--- config.mk ---
export PLATFORM = asap7
export DESIGN_NAME = alu_issue_collect_flat
export DESIGN_NICKNAME = d
export VERILOG_FILES = /design/src/rtl/alu_issue_collect_if.sv /design/src/rtl/alu_issue_collect.sv /design/src/flat_wrapper.sv
export SDC_FILE = /design/constraint.sdc
export NUM_CORES = 1
export LEC_CHECK = 0
export BUFFER_PORTS_ARGS = -buffer_cell BUFx2_ASAP7_75t_R
export CAP_MARGIN = 0
export CELL_PAD_IN_SITES_DETAIL_PLACEMENT = 1
export CELL_PAD_IN_SITES_GLOBAL_PLACEMENT = 1
export CORE_ASPECT_RATIO = 1.2
export CORE_MARGIN = 1
export CORE_UTILIZATION = 50
export CORNER = BC
export CTS_CLUSTER_SIZE = 8
export DETAILED_ROUTE_END_ITERATION = 12
export PLACE_DENSITY_LB_ADDON = 0.08
export SYNTH_ARGS = -nofsm -noshare
export SYNTH_HDL_FRONTEND = slang
export SYNTH_SLANG_ARGS = --single-unit
--- constraint.sdc ---
# times in ps, capacitances in fF
create_clock -name clk -period 1745 [get_ports clk]
set_input_delay 261.75 -clock clk [delete_from_list [all_inputs] [get_ports clk]]
set_output_delay 261.75 -clock clk [all_outputs]
set_load 1 [all_outputs]
--- src/rtl/alu_issue_collect_if.sv ---
// Command and response channels between a command source and alu_issue_collect.
// The command source uses the master modport; the issue/collect block uses slave.
interface alu_issue_collect_if #(
    parameter int WIDTH = 32,
    parameter int TAG_W = 4
);
    logic             cmd_valid;
    logic             cmd_ready;
    logic [3:0]       cmd_opcode;
    logic [WIDTH-1:0] cmd_a;
    logic [WIDTH-1:0] cmd_b;
    logic [4:0]       cmd_shift;
    logic [TAG_W-1:0] cmd_tag;

    logic             rsp_valid;
    logic             rsp_ready;
    logic [WIDTH-1:0] rsp_result;
    logic [3:0]       rsp_flags;
    logic [TAG_W-1:0] rsp_tag;
    logic             rsp_err;

    modport master (
        output cmd_valid, cmd_opcode, cmd_a, cmd_b, cmd_shift, cmd_tag,
        input  cmd_ready,
        input  rsp_valid, rsp_result, rsp_flags, rsp_tag, rsp_err,
        output rsp_ready
    );

    modport slave (
        input  cmd_valid, cmd_opcode, cmd_a, cmd_b, cmd_shift, cmd_tag,
        output cmd_ready,
        output rsp_valid, rsp_result, rsp_flags, rsp_tag, rsp_err,
        input  rsp_ready
    );
endinterface

--- src/rtl/alu_issue_collect.sv ---
// Issue/collect front end for a fixed-latency pipelined ALU with no flow control.
// Commands are accepted against a credit count so every in-flight op is guaranteed
// a response FIFO slot; results are captured LATENCY cycles after issue and
// returned in issue order.
// Optional feature: define ALU_ISSUE_DIVZERO_EN to intercept DIV by zero and
// return all-ones with rsp_err set instead of the ALU's value.
module alu_issue_collect #(
    parameter int WIDTH     = 32,
    parameter int LATENCY   = 2,
    parameter int TAG_W     = 4,
    parameter int RSP_DEPTH = 4
) (
    input  logic             clk,
    input  logic             rst,
    alu_issue_collect_if.slave bus,
    output logic [3:0]       alu_opcode,
    output logic [WIDTH-1:0] alu_input1,
    output logic [WIDTH-1:0] alu_input2,
    output logic [4:0]       alu_shiftValue,
    input  logic [WIDTH-1:0] alu_result,
    input  logic [3:0]       alu_flags,
    output logic             busy
);
    localparam int CNT_W = $clog2(RSP_DEPTH + 1);
    localparam int PTR_W = (RSP_DEPTH > 1) ? $clog2(RSP_DEPTH) : 1;
    localparam logic [3:0] OP_DIV = 4'd7;

    // ---------------- credit accounting ----------------
    logic [CNT_W-1:0] reserved_reg, reserved_next;
    logic             cmd_ready_reg;
    logic             accept;
    logic             pop;
    logic             rsp_valid;

    assign accept        = bus.cmd_valid && cmd_ready_reg;
    assign pop           = rsp_valid && bus.rsp_ready;
    assign bus.cmd_ready = cmd_ready_reg;
    assign busy          = (reserved_reg != '0);

    // Credit count: one per accepted op, released when its response is popped
    always_comb begin
        reserved_next = reserved_reg;
        if (accept && !pop)
            reserved_next = reserved_reg + 1'b1;
        else if (!accept && pop)
            reserved_next = reserved_reg - 1'b1;
    end

    // Credit register and its registered ready decode (no path from cmd_valid/rsp_ready)
    always_ff @(posedge clk or posedge rst) begin
        if (rst) begin
            reserved_reg  <= '0;
            cmd_ready_reg <= 1'b1;
        end else begin
            reserved_reg  <= reserved_next;
            cmd_ready_reg <= (reserved_next < CNT_W'(RSP_DEPTH));
        end
    end

    // ---------------- issue stage ----------------
    logic issue_bypass;
`ifdef ALU_ISSUE_DIVZERO_EN
    assign issue_bypass = (bus.cmd_opcode == OP_DIV) && (bus.cmd_b == '0);
`else
    assign issue_bypass = 1'b0;
`endif

    // ALU drive registers: the accepted command, or ADD 0+0 when idle/bypassed
    always_ff @(posedge clk or posedge rst) begin
        if (rst) begin
            alu_opcode     <= '0;
            alu_input1     <= '0;
            alu_input2     <= '0;
            alu_shiftValue <= '0;
        end else if (accept && !issue_bypass) begin
            alu_opcode     <= bus.cmd_opcode;
            alu_input1     <= bus.cmd_a;
            alu_input2     <= bus.cmd_b;
            alu_shiftValue <= bus.cmd_shift;
        end else begin
            alu_opcode     <= '0;
            alu_input1     <= '0;
            alu_input2     <= '0;
            alu_shiftValue <= '0;
        end
    end

    // ---------------- tag pipeline ----------------
    logic             stg_valid_reg  [0:LATENCY];
    logic [TAG_W-1:0] stg_tag_reg    [0:LATENCY];
    logic             stg_bypass_reg [0:LATENCY];

    // Stage 0 lines up with the alu_* drive registers
    always_ff @(posedge clk or posedge rst) begin
        if (rst) begin
            stg_valid_reg[0]  <= 1'b0;
            stg_tag_reg[0]    <= '0;
            stg_bypass_reg[0] <= 1'b0;
        end else begin
            stg_valid_reg[0]  <= accept;
            stg_tag_reg[0]    <= bus.cmd_tag;
            stg_bypass_reg[0] <= accept && issue_bypass;
        end
    end

    generate
        for (genvar gi = 1; gi <= LATENCY; gi++) begin : g_stage
            // Advance one stage per cycle alongside the ALU's internal pipeline
            always_ff @(posedge clk or posedge rst) begin
                if (rst) begin
                    stg_valid_reg[gi]  <= 1'b0;
                    stg_tag_reg[gi]    <= '0;
                    stg_bypass_reg[gi] <= 1'b0;
                end else begin
                    stg_valid_reg[gi]  <= stg_valid_reg[gi-1];
                    stg_tag_reg[gi]    <= stg_tag_reg[gi-1];
                    stg_bypass_reg[gi] <= stg_bypass_reg[gi-1];
                end
            end
        end
    endgenerate

    // ---------------- capture ----------------
    logic             push;
    logic [WIDTH-1:0] push_result;
    logic [3:0]       push_flags;

    assign push        = stg_valid_reg[LATENCY];
    assign push_result = stg_bypass_reg[LATENCY] ? {WIDTH{1'b1}} : alu_result;
    assign push_flags  = stg_bypass_reg[LATENCY] ? 4'd0 : alu_flags;

    // ---------------- response FIFO (first-word fall-through) ----------------
    logic [WIDTH-1:0] result_mem [0:RSP_DEPTH-1];
    logic [3:0]       flags_mem  [0:RSP_DEPTH-1];
    logic [TAG_W-1:0] tag_mem    [0:RSP_DEPTH-1];
    logic [PTR_W-1:0] wr_ptr_reg, rd_ptr_reg;
    logic [CNT_W-1:0] count_reg;

    function automatic logic [PTR_W-1:0] ptr_inc(input logic [PTR_W-1:0] p);
        if (p == PTR_W'(RSP_DEPTH - 1))
            return '0;
        else
            return p + 1'b1;
    endfunction

    assign rsp_valid = (count_reg != '0);

    // Pointer and occupancy bookkeeping; push and pop may coincide at any level
    always_ff @(posedge clk or posedge rst) begin
        if (rst) begin
            wr_ptr_reg <= '0;
            rd_ptr_reg <= '0;
            count_reg  <= '0;
        end else begin
            if (push)
                wr_ptr_reg <= ptr_inc(wr_ptr_reg);
            if (pop)
                rd_ptr_reg <= ptr_inc(rd_ptr_reg);
            count_reg <= count_reg + CNT_W'(push) - CNT_W'(pop);
        end
    end

    // Storage write; cleared on reset so response outputs read back as zero
    always_ff @(posedge clk or posedge rst) begin
        if (rst) begin
            for (int i = 0; i < RSP_DEPTH; i++) begin
                result_mem[i] <= '0;
                flags_mem[i]  <= '0;
                tag_mem[i]    <= '0;
            end
        end else if (push) begin
            result_mem[wr_ptr_reg] <= push_result;
            flags_mem[wr_ptr_reg]  <= push_flags;
            tag_mem[wr_ptr_reg]    <= stg_tag_reg[LATENCY];
        end
    end

`ifdef ALU_ISSUE_DIVZERO_EN
    logic err_mem [0:RSP_DEPTH-1];

    // Error bit travels with its FIFO entry
    always_ff @(posedge clk or posedge rst) begin
        if (rst) begin
            for (int i = 0; i < RSP_DEPTH; i++)
                err_mem[i] <= 1'b0;
        end else if (push) begin
            err_mem[wr_ptr_reg] <= stg_bypass_reg[LATENCY];
        end
    end

    assign bus.rsp_err = err_mem[rd_ptr_reg];
`else
    assign bus.rsp_err = 1'b0;
`endif

    assign bus.rsp_valid  = rsp_valid;
    assign bus.rsp_result = result_mem[rd_ptr_reg];
    assign bus.rsp_flags  = flags_mem[rd_ptr_reg];
    assign bus.rsp_tag    = tag_mem[rd_ptr_reg];

    // Credit makes overflow impossible; catch it if that invariant is ever broken
    a_no_overflow: assert property (@(posedge clk) disable iff (rst)
        !(push && !pop && (count_reg == CNT_W'(RSP_DEPTH))));

endmodule

--- src/flat_wrapper.sv ---
// flat-port wrapper written by rule: the top's interface ports become plain ports
module alu_issue_collect_flat 
#(
    parameter int WIDTH     = 32,
    parameter int LATENCY   = 2,
    parameter int TAG_W     = 4,
    parameter int RSP_DEPTH = 4
)
  (clk, rst, alu_opcode, alu_input1, alu_input2, alu_shiftValue, alu_result, alu_flags, busy, bus_cmd_valid, bus_cmd_opcode, bus_cmd_a, bus_cmd_b, bus_cmd_shift, bus_cmd_tag, bus_cmd_ready, bus_rsp_valid, bus_rsp_result, bus_rsp_flags, bus_rsp_tag, bus_rsp_err, bus_rsp_ready);
  alu_issue_collect_if #(.WIDTH(WIDTH), .TAG_W(TAG_W)) bus_i ();
  input  logic clk;
  input  logic rst;
  output logic [3:0] alu_opcode;
  output logic [WIDTH-1:0] alu_input1;
  output logic [WIDTH-1:0] alu_input2;
  output logic [4:0] alu_shiftValue;
  input  logic [WIDTH-1:0] alu_result;
  input  logic [3:0] alu_flags;
  output logic busy;
  input wire logic [$bits(bus_i.cmd_valid)-1:0] bus_cmd_valid;
  input wire logic [$bits(bus_i.cmd_opcode)-1:0] bus_cmd_opcode;
  input wire logic [$bits(bus_i.cmd_a)-1:0] bus_cmd_a;
  input wire logic [$bits(bus_i.cmd_b)-1:0] bus_cmd_b;
  input wire logic [$bits(bus_i.cmd_shift)-1:0] bus_cmd_shift;
  input wire logic [$bits(bus_i.cmd_tag)-1:0] bus_cmd_tag;
  output wire logic [$bits(bus_i.cmd_ready)-1:0] bus_cmd_ready;
  output wire logic [$bits(bus_i.rsp_valid)-1:0] bus_rsp_valid;
  output wire logic [$bits(bus_i.rsp_result)-1:0] bus_rsp_result;
  output wire logic [$bits(bus_i.rsp_flags)-1:0] bus_rsp_flags;
  output wire logic [$bits(bus_i.rsp_tag)-1:0] bus_rsp_tag;
  output wire logic [$bits(bus_i.rsp_err)-1:0] bus_rsp_err;
  input wire logic [$bits(bus_i.rsp_ready)-1:0] bus_rsp_ready;
  assign bus_i.cmd_valid = bus_cmd_valid;
  assign bus_i.cmd_opcode = bus_cmd_opcode;
  assign bus_i.cmd_a = bus_cmd_a;
  assign bus_i.cmd_b = bus_cmd_b;
  assign bus_i.cmd_shift = bus_cmd_shift;
  assign bus_i.cmd_tag = bus_cmd_tag;
  assign bus_cmd_ready = bus_i.cmd_ready;
  assign bus_rsp_valid = bus_i.rsp_valid;
  assign bus_rsp_result = bus_i.rsp_result;
  assign bus_rsp_flags = bus_i.rsp_flags;
  assign bus_rsp_tag = bus_i.rsp_tag;
  assign bus_rsp_err = bus_i.rsp_err;
  assign bus_i.rsp_ready = bus_rsp_ready;
  alu_issue_collect #(.WIDTH(WIDTH), .LATENCY(LATENCY), .TAG_W(TAG_W), .RSP_DEPTH(RSP_DEPTH)) u_core (.clk(clk), .rst(rst), .bus(bus_i), .alu_opcode(alu_opcode), .alu_input1(alu_input1), .alu_input2(alu_input2), .alu_shiftValue(alu_shiftValue), .alu_result(alu_result), .alu_flags(alu_flags), .busy(busy));
endmodule
==> out/qor.csv, run 1 <==
stage,metric,value,unit
logic_synthesis,Yosys reg bits,259,
finish,Syn-to-layout area delta,17.5,%
placement,Final HPWL DP,2380,µm
clocking,Clock Latency Late Sink,70,ps
sta,final hold viol count,0,
floorplanning,initial core utilization,51.0,%
sta,Max Freq,1380,MHz
sta,Post-Route Skew,4.04,ps
clocking,Post-CTS Setup Inserts,0,
finish,post-route non-filler standard cell count,1763,
clocking,CTS HTree Levels,2,
routing,drt first pass iters,3,
critical_path,crit path kind,flop to output pin,
grt,global-route wire length before repair,5660,µm
power_and_ir_drop,Max VDD drop,0.00158,V
critical_path,arrival time worst endpoint,461,ps
sta,max_slew headroom,18.1,%
logic_synthesis,top area cells in the synthesized netlist,"DFFASRHQNx1 56%, NAND2x1 10%, OA21x2 9.4%, INVx1 4.4%, AO21x1 4.0%",
placement,Inst Count DP,1721,
clocking,post_cts resized,0,
finish,Biggest register,u_core.result_mem,
min_path,Min-Delay Path Class,flop to flop,
logic_synthesis,register area share after synthesis,55.7,%
clocking,CTS buffer count,38,
routing,drt wl/cell,2.01,µm
logic_synthesis,most common cell in the netlist,DFFASRHQNx1,
critical_path,required time of the critical path,1483,ps
critical_path,worst-path fanout max,41,
grt,number of global-route vias before repair,11100,
routing,Via Count,11300,
routing,DR DRC count,0,
logic_synthesis,Yosys top cell area share,55.7,%
logic_synthesis,Netlist cell types,28,
logic_synthesis,synth cell count leaders,"259 x DFFASRHQNx1, 202 x NAND2x1, 178 x INVx1, 162 x OA21x2, 80 x AO21x1",
sta,fin crit share,41.4,%
clocking,CTS tree,done,
logic_synthesis,Cells after Synth,1152,
placement,Port Buffers,232,
clocking,Clock Sinks,259,
sta,min Tclk post-route,722,ps
floorplanning,I/O Pins,234,
sta,final slew viol count,0,
routing,Vias per Instance,6.43,
floorplanning,Die Y,22.6,µm
logic_synthesis,main flop type after synthesis,DFFASRHQNx1,
floorplanning,Die W,19.1,µm
power_and_ir_drop,P_leak,91.9,nW
logic_synthesis,Yosys warning count,1,
sta,Final setup viols,0,
finish,Largest register FFs,128,
floorplanning,core area,346,µm²
placement,routability cong.,0.557,
clocking,maximum root-to-sink buffer count,3,
logic_synthesis,Synth Area per Inst,0.153,µm²
run,max_cap viols,0,
power_and_ir_drop,pwr dens,5060,nW/µm²
finish,top flop regs,"u_core.result_mem x128, u_core.alu_input1 x32, u_core.alu_input2 x32",
critical_path,startpoint types,flop,
finish,ANT cells,0,
grt,pin count of the biggest net entering global routing,119,
critical_path,Crit. End Element,output pin,
logic_synthesis,mapped cell area,176,µm²
status,status,finished clean,
sta,Worst Tran Pin Value,262,ps
clocking,clock-pin slew on the worst setup and hold paths,10,ps
logic_synthesis,Post-synth ARST share,100,%
clocking,Hold Buf Count CTS,0,
floorplanning,row count,75,
routing,Final ANT Viol Nets,0,
routing,initial drt markers,267,
routing,aggregate routed wire length,3550,µm
logic_synthesis,"area leader, netlist",DFFASRHQNx1,
sta,TNS Setup,0,ps
floorplanning,die area,432,µm²
sta,unrepaired setup endpoints after global routing,no,
grt,global-route usage over all layers,10.1,%
finish,layout cell share with drive strength beyond 1,31.6,%
finish,nets@finish,1729,
clocking,Root Buffer,BUFx4,
grt,overflow left after global routing,0,
-- area by class of cell --
type	instances	area (µm²)
fillers	2524	139
flip-flops and latches	259	98.2
multi-input cells	633	60.5
repair buffers	241	17.8
tie cells	260	11.4
inverters	178	7.83
clock buffers	41	6.81
well taps	150	4.37
clock inverters	1	0.0875
-- metrics by stage --
stage	hold WS (ps)	cell area [µm²]	util, %	power, W	setup slack, ps
2_1_floorplan	30.8	187	-	0.000803	814
4_1_cts	28.6	207	59.9	0.00105	1020
3_5_place_dp	31.3	200	57.9	0.000876	1097
6_report	28.1	207	59.9	0.00105	1023
3_3_place_gp	30.9	200	57.9	0.000870	1104
5_1_grt	29.5	207	59.9	0.00109	989
-- worst max-delay path: stages (launching register included) --
cell and delay, ps:
DFFASRHQNx1 136, INVx1 129, OA211x2 74, AO21x1 18, BUFx2 15
-- logic make-up (layout without fill, tap and decap cells) --
kind of cell,Yosys count,count (layout),share of synthesized area (%)
buffers and inverters,258,461,9.92
flip-flops,259,259,55.7
adder cells (fa/ha/maj),1,1,0.116
AND/OR/NAND/NOR,336,336,16.9
XOR/XNOR,10,10,0.910
AO/OA/AOI/OAI,286,286,16.3
other,2,260,0.0497
-- final timing paths --
kind	slack (ps)	start	endpoint	cells after the start
hold / removal	28	u_core.stg_tag_reg[7]	u_core.stg_tag_reg[3]	1
setup / recovery	1023	u_core.rd_ptr_reg[1]	bus_rsp_result[26]	4
min in group asynchronous	227	rst	u_core.alu_input2[22]	2
max in group asynchronous	1346	rst	u_core.result_mem[19]	3
setup reg to reg	1421	u_core.rd_ptr_reg[1]	u_core.rd_ptr_reg[1]	2
hold reg to reg	28	u_core.stg_tag_reg[7]	u_core.stg_tag_reg[3]	1
-- placed cells by master, fill, tap and decap left out, types with 36 or more instances in the layout --
cell type / instances
AO21x1: 80
NOR2x1: 41
TIEHIx1: 259
AND3x1: 75
NAND2x1: 202
BUFx2: 232
OA21x2: 162
BUFx8: 36
INVx1: 176
DFFASRHQNx1: 259
OA211x2: 41
-- power breakdown --
group	internal, W	total [W]	switching (W)
Sequential	0.000335	0.000411	0.0000766
Combinational	0.000268	0.000462	0.000193
Clock	0.0000998	0.000175	0.0000754
-- metal layers --
layer  GRT usage (%)  wire length (µm)
M7                 0                 0
M5              3.14               157
M4              6.02               455
M6                 0                 0
M2              21.4              1270
M3              19.4              1670
Note: power is estimated with default switching activity, not from simulation.
==> run 2, diff against run 1 <==
ABC_AREA = 1   (was not set)
CORE_UTILIZATION = 46   (was 50)
clock period = 680 ps   (was 1745 ps; I/O delays follow)
==> out/qor.csv, run 2 <==
stage,metric,value,unit
status,status,finished clean,
critical_path,crit path cell chain,INVx2 -> AO21x1 -> AO21x1 -> NAND2x1 -> BUFx2,
sta,min Tclk post-route,546,ps
critical_path,arrival time worst endpoint,444,ps
clocking,Clock Sinks,259,
finish,Largest register FFs,128,
routing,Top Metal Used,M5,
placement,routability cong.,0.549,
grt,global-route usage over all layers,9.91,%
finish,post-route non-filler standard cell count,1696,
logic_synthesis,most common cell in the netlist,DFFASRHQNx1,
clocking,CTS tree,done,
critical_path,kind of cell adding the most delay to the critical path,buffers and inverters,
finish,FF+latch area,98.2,µm²
min_path,Hold EP,u_core.stg_tag_reg[2],
clocking,post_cts resized,0,
logic_synthesis,Yosys top cell area share,57.7,%
logic_synthesis,register area share after synthesis,57.7,%
run,max_cap viols,0,
critical_path,worst-path fanout max,80,
routing,drt wl/cell,2.18,µm
critical_path,CP peak stage delay,133,ps
floorplanning,core area,364,µm²
floorplanning,die area,451,µm²
critical_path,most used cell along the critical path,AO21x1,
floorplanning,Die Y,23.1,µm
sta,worst hold margin,29.5,ps
logic_synthesis,Post-synth ARST share,100,%
clocking,Root Buffer,BUFx4,
routing,DR DRC count,0,
logic_synthesis,Cells after Synth,1078,
grt,global-route wire length before repair,5830,µm
critical_path,CP max stage cell,INVx2,
placement,Inst Count DP,1654,
min_path,hold path depth,1,
sta,unrepaired setup endpoints after global routing,no,
min_path,Min-Delay Path Class,flop to flop,
sta,TNS Setup,0,ps
finish,ANT cells,0,
logic_synthesis,Yosys warning count,1,
logic_synthesis,Yosys reg bits,259,
clocking,CTS buffer count,38,
routing,initial drt markers,226,
critical_path,Worst R2R End,u_core.result_mem[55],
logic_synthesis,Netlist cell types,27,
critical_path,startpoint types,flop,
critical_path,Crit. End Element,output pin,
sta,Worst Tran Pin Value,259,ps
min_path,worst hold path startpoint,u_core.stg_tag_reg[6],
sta,Post-Route Skew,3.42,ps
routing,M2 wire length,1310,µm
finish,multi-input logic area,60.6,µm²
clocking,Post-CTS Setup Inserts,0,
finish,top flop regs,"u_core.result_mem x128, u_core.alu_input1 x32, u_core.alu_input2 x32",
clocking,Hold Buf Count CTS,0,
critical_path,Reg2Reg Setup Slack,348,ps
finish,fillers,2589,
grt,pin count of the biggest net entering global routing,99,
routing,M3 routed WL,1710,µm
power_and_ir_drop,P_leak,89.6,nW
logic_synthesis,synth cell count leaders,"259 x DFFASRHQNx1, 195 x NAND2x1, 168 x AO21x1, 144 x OA21x2, 95 x INVx1",
critical_path,Worst Path Buf+Inv,2,
floorplanning,row count,77,
logic_synthesis,main flop type after synthesis,DFFASRHQNx1,
placement,Port Buffers,232,
floorplanning,I/O Pins,234,
power_and_ir_drop,pwr dens,13400,nW/µm²
floorplanning,initial core utilization,46.8,%
finish,Biggest register,u_core.result_mem,
critical_path,Reg2Reg Depth,4,
routing,aggregate routed wire length,3700,µm
sta,final hold viol count,0,
sta,fin crit share,80.2,%
placement,Final HPWL DP,2390,µm
floorplanning,Die W,19.6,µm
critical_path,required time of the critical path,578,ps
finish,Syn-to-layout area delta,19.6,%
clocking,clock-pin slew on the worst setup and hold paths,10,ps
logic_synthesis,top area cells in the synthesized netlist,"DFFASRHQNx1 58%, NAND2x1 10%, AO21x1 8.6%, OA21x2 8.6%, AND3x1 4.2%",
sta,Final setup viols,0,
logic_synthesis,"area leader, netlist",DFFASRHQNx1,
critical_path,crit path kind,flop to output pin,
sta,final slew viol count,0,
finish,nets@finish,1658,
critical_path,reg2reg start,u_core.wr_ptr_reg[1],
clocking,CTS HTree Levels,2,
logic_synthesis,mapped cell area,170,µm²
grt,number of global-route vias before repair,11100,
routing,Routed M4 length,512,µm
clocking,Clock Latency Late Sink,69,ps
logic_synthesis,Synth Area per Inst,0.158,µm²
routing,drt first pass iters,4,
finish,layout cell share with drive strength beyond 1,29.2,%
sta,Max Freq,1830,MHz
power_and_ir_drop,Max VDD drop,0.00324,V
routing,Final ANT Viol Nets,0,
grt,overflow left after global routing,0,
routing,Vias per Instance,6.61,
clocking,maximum root-to-sink buffer count,3,
finish,most frequent cells in the layout,"259 x DFFASRHQNx1, 259 x TIEHIx1, 232 x BUFx2, 194 x NAND2x1, 168 x AO21x1",
routing,Via Count,11200,
sta,max_slew headroom,19.0,%
==> run 2: cell count changes after synthesis, sizes merged, moves of 8 or more <==
cell,change
AO21,+88
INV,-80
OA211,-41
NOR2,-26
OA21,-18
AOI21,+9
XOR2,+9
OAI21,+8
XNOR2,-8
==> run 2: worst max path at each step <==
stage / start / to / cells past startpoint
after global placement: u_core.rd_ptr_reg[0] / bus_rsp_flags[1] / 5
final: u_core.rd_ptr_reg[0] / bus_rsp_result[7] / 5
after global routing: u_core.rd_ptr_reg[0] / bus_rsp_flags[3] / 5
after CTS: u_core.rd_ptr_reg[0] / bus_rsp_result[7] / 5
after detailed placement: u_core.rd_ptr_reg[0] / bus_rsp_flags[1] / 5
after floorplan: rst / u_core.bus.cmd_ready / 1
==> run 2: area by class of cell <==
class / instances / share of cell area (%)
Sequential cell: 259 / 48.2
Clock inverter: 1 / 0.0429
Multi-Input combinational cell: 642 / 29.8
Tap cell: 154 / 2.20
Timing Repair Buffer: 241 / 8.72
Inverter: 98 / 2.16
Tie cell: 260 / 5.58
Clock buffer: 41 / 3.34
==> run 2: cell families (layout without fill, tap and decap cells) <==
| kind of cell | Yosys count | after routing | synth area share, % |
|---|---|---|---|
| other cells | 2 | 260 | 0.0514 |
| xor+xnor | 11 | 11 | 1.05 |
| flops | 259 | 259 | 57.7 |
| buf+inv | 175 | 381 | 6.73 |
| compound gates | 330 | 330 | 18.5 |
| simple gates | 300 | 300 | 15.9 |
| fa+ha+maj | 1 | 1 | 0.120 |
==> run 2: metrics by stage <==
stage	area (µm²)	total power (W)	utilization (%)	setup WS, ps
floorplan	182	0.00207	-	240
global placement	197	0.00229	54.1	224
detailed placement	197	0.00230	54.1	224
CTS	204	0.00276	56.0	146
global route	204	0.00285	56.0	127
finish	204	0.00274	56.0	134
==> run 2: power by group <==
group / internal, W / switching (W) / leakage [nW] / total (W)
clock: 0.000256 / 0.000196 / 5.93 / 0.000452
combinational: 0.000675 / 0.000569 / 53.3 / 0.00124
sequential: 0.000868 / 0.000175 / 30.3 / 0.00104
==> run 2: routing by layer <==
layer  vias to the layer above  global-route usage (%)
M7                           -                       0
M6                           0                       0
M5                           0                    3.02
M4                         139                    6.35
M3                         624                    18.9
M2                        6326                    21.0
M1                        4130                       -
